===== src/rtl/addr_sequencer_if.sv =====
// Address handshake bundle between the sequencer and a memory port.
// The sequencer drives addr/idx/last; the consumer answers with ready.
interface addr_sequencer_if #(
  parameter int W = 32
);
  logic [W-1:0] addr;
  logic         addr_valid;
  logic         addr_ready;
  logic [W-1:0] idx;
  logic         last;

  modport master (
    output addr,
    output addr_valid,
    output idx,
    output last,
    input  addr_ready
  );

  modport slave (
    input  addr,
    input  addr_valid,
    input  idx,
    input  last,
    output addr_ready
  );
endinterface


===== src/rtl/addr_sequencer.sv =====
// Programmable address walker: base/len/step/dir, single or wrapping pass,
// valid/ready toward the memory port, with clock enable and abort.
module addr_sequencer #(
  parameter int W      = 32,
  parameter int STEP_W = 8
) (
  input  logic              clk,
  input  logic              CLR_n,
  input  logic              CE,
  input  logic              start,
  input  logic              abort,
  input  logic [W-1:0]      base,
  input  logic [W-1:0]      len,
  input  logic [STEP_W-1:0] step,
  input  logic              dir,
  input  logic              cont,
  addr_sequencer_if.master  bus,
  output logic              wrap,
  output logic              busy,
  output logic              done
);

  typedef enum logic [1:0] {
    IDLE = 2'd0,
    RUN  = 2'd1,
    DONE = 2'd2
  } state_t;

  state_t            state_q, state_d;
  logic [W-1:0]      addr_q, addr_d;
  logic [W-1:0]      idx_q, idx_d;
  logic [W-1:0]      base_q, base_d;
  logic [W-1:0]      len_q, len_d;
  logic [STEP_W-1:0] step_q, step_d;
  logic              dir_q, dir_d;
  logic              cont_q, cont_d;
  logic              valid_q, valid_d;
  logic              wrap_q, wrap_d;

  logic [W-1:0]      step_ext;
  logic [W-1:0]      addr_nx;
  logic              at_end;
  logic              xfer;

  assign step_ext = W'(step_q);
  assign addr_nx  = dir_q ? addr_q - step_ext
                          : addr_q + step_ext;
  assign at_end   = (idx_q == len_q - W'(1));
  assign xfer     = valid_q & bus.addr_ready;

  // Abort wins over every other event, including the DONE exit.
  always_comb begin
    state_d = state_q;
    addr_d  = addr_q;
    idx_d   = idx_q;
    base_d  = base_q;
    len_d   = len_q;
    step_d  = step_q;
    dir_d   = dir_q;
    cont_d  = cont_q;
    valid_d = valid_q;
    wrap_d  = 1'b0;
    if (abort) begin
      state_d = IDLE;
      valid_d = 1'b0;
    end else begin
      unique case (state_q)
        IDLE: begin
          if (start) begin
            base_d = base;
            len_d  = len;
            step_d = step;
            dir_d  = dir;
            cont_d = cont;
            if (len == '0) begin
              state_d = DONE;
              valid_d = 1'b0;
            end else begin
              state_d = RUN;
              addr_d  = base;
              idx_d   = '0;
              valid_d = 1'b1;
            end
          end
        end
        RUN: begin
          if (xfer) begin
            if (!at_end) begin
              idx_d  = idx_q + W'(1);
              addr_d = addr_nx;
            end else if (cont_q) begin
              addr_d = base_q;
              idx_d  = '0;
              wrap_d = 1'b1;
            end else begin
              state_d = DONE;
              valid_d = 1'b0;
            end
          end
        end
        DONE: begin
          state_d = IDLE;
        end
        default: begin
          state_d = IDLE;
          valid_d = 1'b0;
        end
      endcase
    end
  end

  always_ff @(posedge clk) begin
    if (!CLR_n) begin
      state_q <= IDLE;
      addr_q  <= '0;
      idx_q   <= '0;
      base_q  <= '0;
      len_q   <= '0;
      step_q  <= '0;
      dir_q   <= 1'b0;
      cont_q  <= 1'b0;
      valid_q <= 1'b0;
      wrap_q  <= 1'b0;
    end else if (CE) begin
      state_q <= state_d;
      addr_q  <= addr_d;
      idx_q   <= idx_d;
      base_q  <= base_d;
      len_q   <= len_d;
      step_q  <= step_d;
      dir_q   <= dir_d;
      cont_q  <= cont_d;
      valid_q <= valid_d;
      wrap_q  <= wrap_d;
    end
  end

  assign bus.addr       = addr_q;
  assign bus.addr_valid = valid_q;
  assign bus.idx        = idx_q;
  assign bus.last       = valid_q & at_end;
  assign wrap           = wrap_q;
  assign busy           = (state_q != IDLE);
  assign done           = (state_q == DONE);

endmodule


===== src/flat_wrapper.sv =====
// flat-port wrapper written by rule: the top's interface ports become plain ports
module addr_sequencer_flat 
#(
  parameter int W      = 32,
  parameter int STEP_W = 8
)
  (clk, CLR_n, CE, start, abort, base, len, step, dir, cont, wrap, busy, done, bus_addr, bus_addr_valid, bus_idx, bus_last, bus_addr_ready);
  addr_sequencer_if #(.W(W)) bus_i ();
  input  logic clk;
  input  logic CLR_n;
  input  logic CE;
  input  logic start;
  input  logic abort;
  input  logic [W-1:0] base;
  input  logic [W-1:0] len;
  input  logic [STEP_W-1:0] step;
  input  logic dir;
  input  logic cont;
  output logic wrap;
  output logic busy;
  output logic done;
  output wire logic [$bits(bus_i.addr)-1:0] bus_addr;
  output wire logic [$bits(bus_i.addr_valid)-1:0] bus_addr_valid;
  output wire logic [$bits(bus_i.idx)-1:0] bus_idx;
  output wire logic [$bits(bus_i.last)-1:0] bus_last;
  input wire logic [$bits(bus_i.addr_ready)-1:0] bus_addr_ready;
  assign bus_addr = bus_i.addr;
  assign bus_addr_valid = bus_i.addr_valid;
  assign bus_idx = bus_i.idx;
  assign bus_last = bus_i.last;
  assign bus_i.addr_ready = bus_addr_ready;
  addr_sequencer #(.W(W), .STEP_W(STEP_W)) u_core (.clk(clk), .CLR_n(CLR_n), .CE(CE), .start(start), .abort(abort), .base(base), .len(len), .step(step), .dir(dir), .cont(cont), .bus(bus_i), .wrap(wrap), .busy(busy), .done(done));
endmodule

===== config.mk =====
export PLATFORM = asap7
export DESIGN_NAME = addr_sequencer_flat
export DESIGN_NICKNAME = d
export VERILOG_FILES = /design/src/rtl/addr_sequencer_if.sv /design/src/rtl/addr_sequencer.sv /design/src/flat_wrapper.sv
export SDC_FILE = /design/constraint.sdc
export NUM_CORES = 1
export LEC_CHECK = 0
export ABC_CLOCK_PERIOD_IN_PS = 520
export BUFFER_PORTS_ARGS = -buffer_cell BUFx4_ASAP7_75t_R
export CORE_UTILIZATION = 60
export CORNER = BC
export CTS_CLUSTER_SIZE = 30
export DETAILED_ROUTE_END_ITERATION = 7
export MAX_ROUTING_LAYER = M5
export PLACE_DENSITY = 0.83
export SLEW_MARGIN = 20
export SYNTH_ARGS = -nofsm -noshare
export SYNTH_HDL_FRONTEND = slang
export SYNTH_SLANG_ARGS = --single-unit
export TNS_END_PERCENT = 100

===== constraint.sdc =====
# times in ps, capacitances in fF
create_clock -name clk -period 520 [get_ports clk]
set_input_delay 52 -clock clk [delete_from_list [all_inputs] [get_ports clk]]
set_output_delay 52 -clock clk [all_outputs]
set_load 1 [all_outputs]

==> metrics.md <==
| Metric | Value |
|---|---|
| Status | finished, final reports clean |
| Worst path slowest cell | OR5x2 |
| Final Wtd Congestion | 0.6459 |
| Layout cell share with drive strength beyond 1 | 40.55% |
| I/O Buffers | approximately 150 |
| GRT Util Overall | 17.03% |
| Drt wl/cell | around 2.4 µm |
| Worst path most repeated cell | OR5x1 |
| Unique masters post-synth | 43 |
| Arr. time, crit path | 442 ps |
| Setup TNS | 0 ps |
| Syn Area/Cell | 0.1195 µm² |
| Slew Viols, Final | 0 |
| CP Cell Sequence | AND5x2 -> AND4x2 -> BUFx3 -> AOI21x1 -> OR3x1 -> OR5x1 -> OR5x1 -> OR5x2 -> NOR2x1 -> BUFx4 |
| I/O pin cnt | 149 |
| Clock buffer depth | 2 |
| # Post-CTS Setup Buffers | 0 |
| Fillcell total | 1456 |
| Post-synthesis simple-gate area fraction | 28.27% |
| Via density | 8.448 |
| DRT Pass-1 Iters | 4 |
| Utilization after layout | 67.73% |
| Maximum number of pins on one net before global-route repair | 138 |
| Clock-pin slew on the worst setup and hold paths | about 15 ps |
| Final setup vio count | 0 |
| Initial cell density of the core | 61.34% |
| CTS tree | done |
| Crit end category | output pin |
| P_leak | 0.1255 µW |
| Top_reg_cell synth | DFFHQNx1 |
| Post-synthesis compound-gate area fraction | a little over a quarter |
| Fmax | 2023 MHz |
| Antenna Violating Nets Remaining | 0 |
| Residual DRC | 0 |
| Row count | 60 |
| VDD IR-drop max | around 0.0054 V |
| Reg2Reg Setup Slack | approximately 53 ps |
| Crit path launch type | register |
| M3 Wirelength | 1824 µm |
| Root buf cell | BUFx4 |
| Syn nets | roughly 1500 |
| CTS Buf Count | 17 |
| Max incr delay on CP | 57 ps |
| Clock latency on the worst-skew pair | 64 ps |
| CTS Hold Bufs | 0 |
| Sink Count | 142 |
| Register bit total from synthesis | about 140 |
| WS Path Type | reg -> out |
| Synthesized area | 163.7 µm² |
| Overall routed net length | 3809 µm |
| Asr flop ratio synth | 0% |
| Dpl cell area | 174.6 µm² |
| Max-Cap Viols | 0 |
| Part of the Yosys area used for sequential elements | 25.30% |
| XOR/XNOR share of the synthesized area | 10.58% |
| Ys Warns | 1 |
| DIE HEIGHT | 18.52 µm |
| Critical path required time | 468 ps |
| Adder-Cell Fraction of Synth Area | less than 1% |
| Design area | 180.7 µm² |
| Via count | ~13000 |
| First-pass GRT wire length | 5916 µm |
| Number of global-route vias before repair | 11780 |
| Synth area leaders | DFFHQNx1, XNOR2x2, OA211x2 |
| Post-synth top area cell | DFFHQNx1 |
| Die Area | 342.8 µm² |
| Slew HR | 29.52% |
| Fin crit share | 95.04% |
| Die Wd | between 15 and 20 µm |
| Crit-path max FO | 14 |
| Hpwl dp | approximately 2700 µm |
| Final setup skew | 4.815 ps |
| Initial drt markers | 286 |
| Nets | 1518 |
| Grt ovf | 0 |
| HP Class | in -> reg |
| Minimum clock period | 494.2 ps |
| Largest family of logic cells by synthesized area | simple AND/OR/NAND/NOR gates |
| Htree depth | 4 |
| Number of gates resized after cts | 0 |
| Post-synth top area share | 25.30% |
| Area growth syn-to-layout | 10.40% |
| Diodes inserted | 0 |
| Syn Inst Count | 1370 |
| Hold Vio Cnt, Final | 0 |
| M4 wire length | ~490 µm |
| Std-Cell Core Area | 266.8 µm² |
| M2 Routed Length | approximately 1400 µm |
| Pwr Density | 8452 mW/mm² |
| RSZ-0062 raised after global routing | no |
| Worst-Margin Slew | 225.5 ps |
==> synth_stat cells (30+ instances only) <==
master,number
INVx1,116
OA211x2,113
OR3x1,61
DFFHQNx1,142
AOI21x1,31
AND4x1,37
OA21x2,89
NAND2x1,119
AND3x1,65
BUFx2,95
XNOR2x2,90
AND2x2,48
OR5x1,30
NOR2x1,46
AO21x1,106
==> flip-flops by register name, indices dropped and copies added (netlist names) <==
| register | flops |
|---|---|
| u_core.bus.idx | 32 |
| u_core.wrap | 1 |
| u_core.len_q | 32 |
| u_core.bus.addr | 32 |
| u_core.bus.addr_valid | 1 |
| u_core.cont_q | 1 |
| u_core.base_q | 32 |
| u_core.step_q | 8 |
| u_core.dir_q | 1 |
| u_core.state_q | 2 |
==> where the power goes <==
part           switching, µW  internal (µW)  leakage [µW]  total (µW)
Clock                    196            266       0.00531         463
Sequential              32.7            439        0.0233         471
Combinational            262            332        0.0969         593
Total                    491           1040         0.125        1530
==> worst paths after layout <==
path,to,cells after the start,from
max reg2reg,u_core.bus.addr[19],14,u_core.len_q[1]
min reg2reg,u_core.bus.idx[28],1,u_core.bus.idx[28]
min,u_core.bus.addr[14],3,base[14]
max,bus_last,10,u_core.len_q[1]
==> critical path, delay by kind of cell, from the launching register on <==
kind / cells / cell delay, ps
AND/OR/NAND/NOR: 7 / 251
AO/OA/AOI/OAI: 1 / 13
buffers and inverters: 2 / 48
flip-flops: 1 / 55
==> layout by cell type, fill, tap and decap left out, drive strengths merged, types with 18 or more instances in the layout <==
cell,instances
AND2,48
OA21,89
OA211,113
XOR2,18
AND4,37
BUF,184
DFFHQN,142
NOR2,46
AOI21,31
NAND2,120
AO21,106
OR4,29
AND3,65
OR5,30
INV,126
XNOR2,90
AND5,20
OR3,61
==> stage by stage <==
| step | total power, µW | std cells | hold slack (ps) | setup slack, ps |
|---|---|---|---|---|
| global placement | 1065 | 1538 | 50.31 | 51.65 |
| floorplan | 1005 | 1370 | 45.03 | 123.1 |
| finish | 1527 | 1570 | 13.39 | 25.80 |
| global route | 1561 | 1570 | 9.553 | 13.89 |
| detailed placement | 1069 | 1538 | 50.51 | 46.34 |
| CTS | 1523 | 1570 | 11.11 | 0.8598 |
==> metal layers <==
layer | vias up | track usage, % | share of wire [%]
M1 | 5032 | - | -
M2 | 7128 | 32.23 | 37
M3 | 993 | 25.61 | 48
M4 | 111 | 3.137 | 13
M5 | 0 | 2.852 | 2.7
M6 | 0 | - | 0
M7 | - | - | 0
==> final cells by class <==
class	count	area, µm²	area share [%]
Tap cell	120	3.499	1.936
Inverter	117	5.147	2.848
Multi-Input combinational cell	996	107.9	59.73
Clock buffer	21	4.593	2.542
Timing Repair Buffer	163	16.59	9.182
Sequential cell	142	41.41	22.91
Clock inverter	11	1.531	0.8472
==> cell families (layout without fill, tap and decap cells) <==
family,after synthesis,after routing
AO/OA/AOI/OAI,400,400
XOR/XNOR,108,108
adder cells (fa/ha/maj),3,3
buffers and inverters,232,312
flip-flops,142,142
AND/OR/NAND/NOR,485,485
Note: power is estimated with default switching activity, not from simulation.
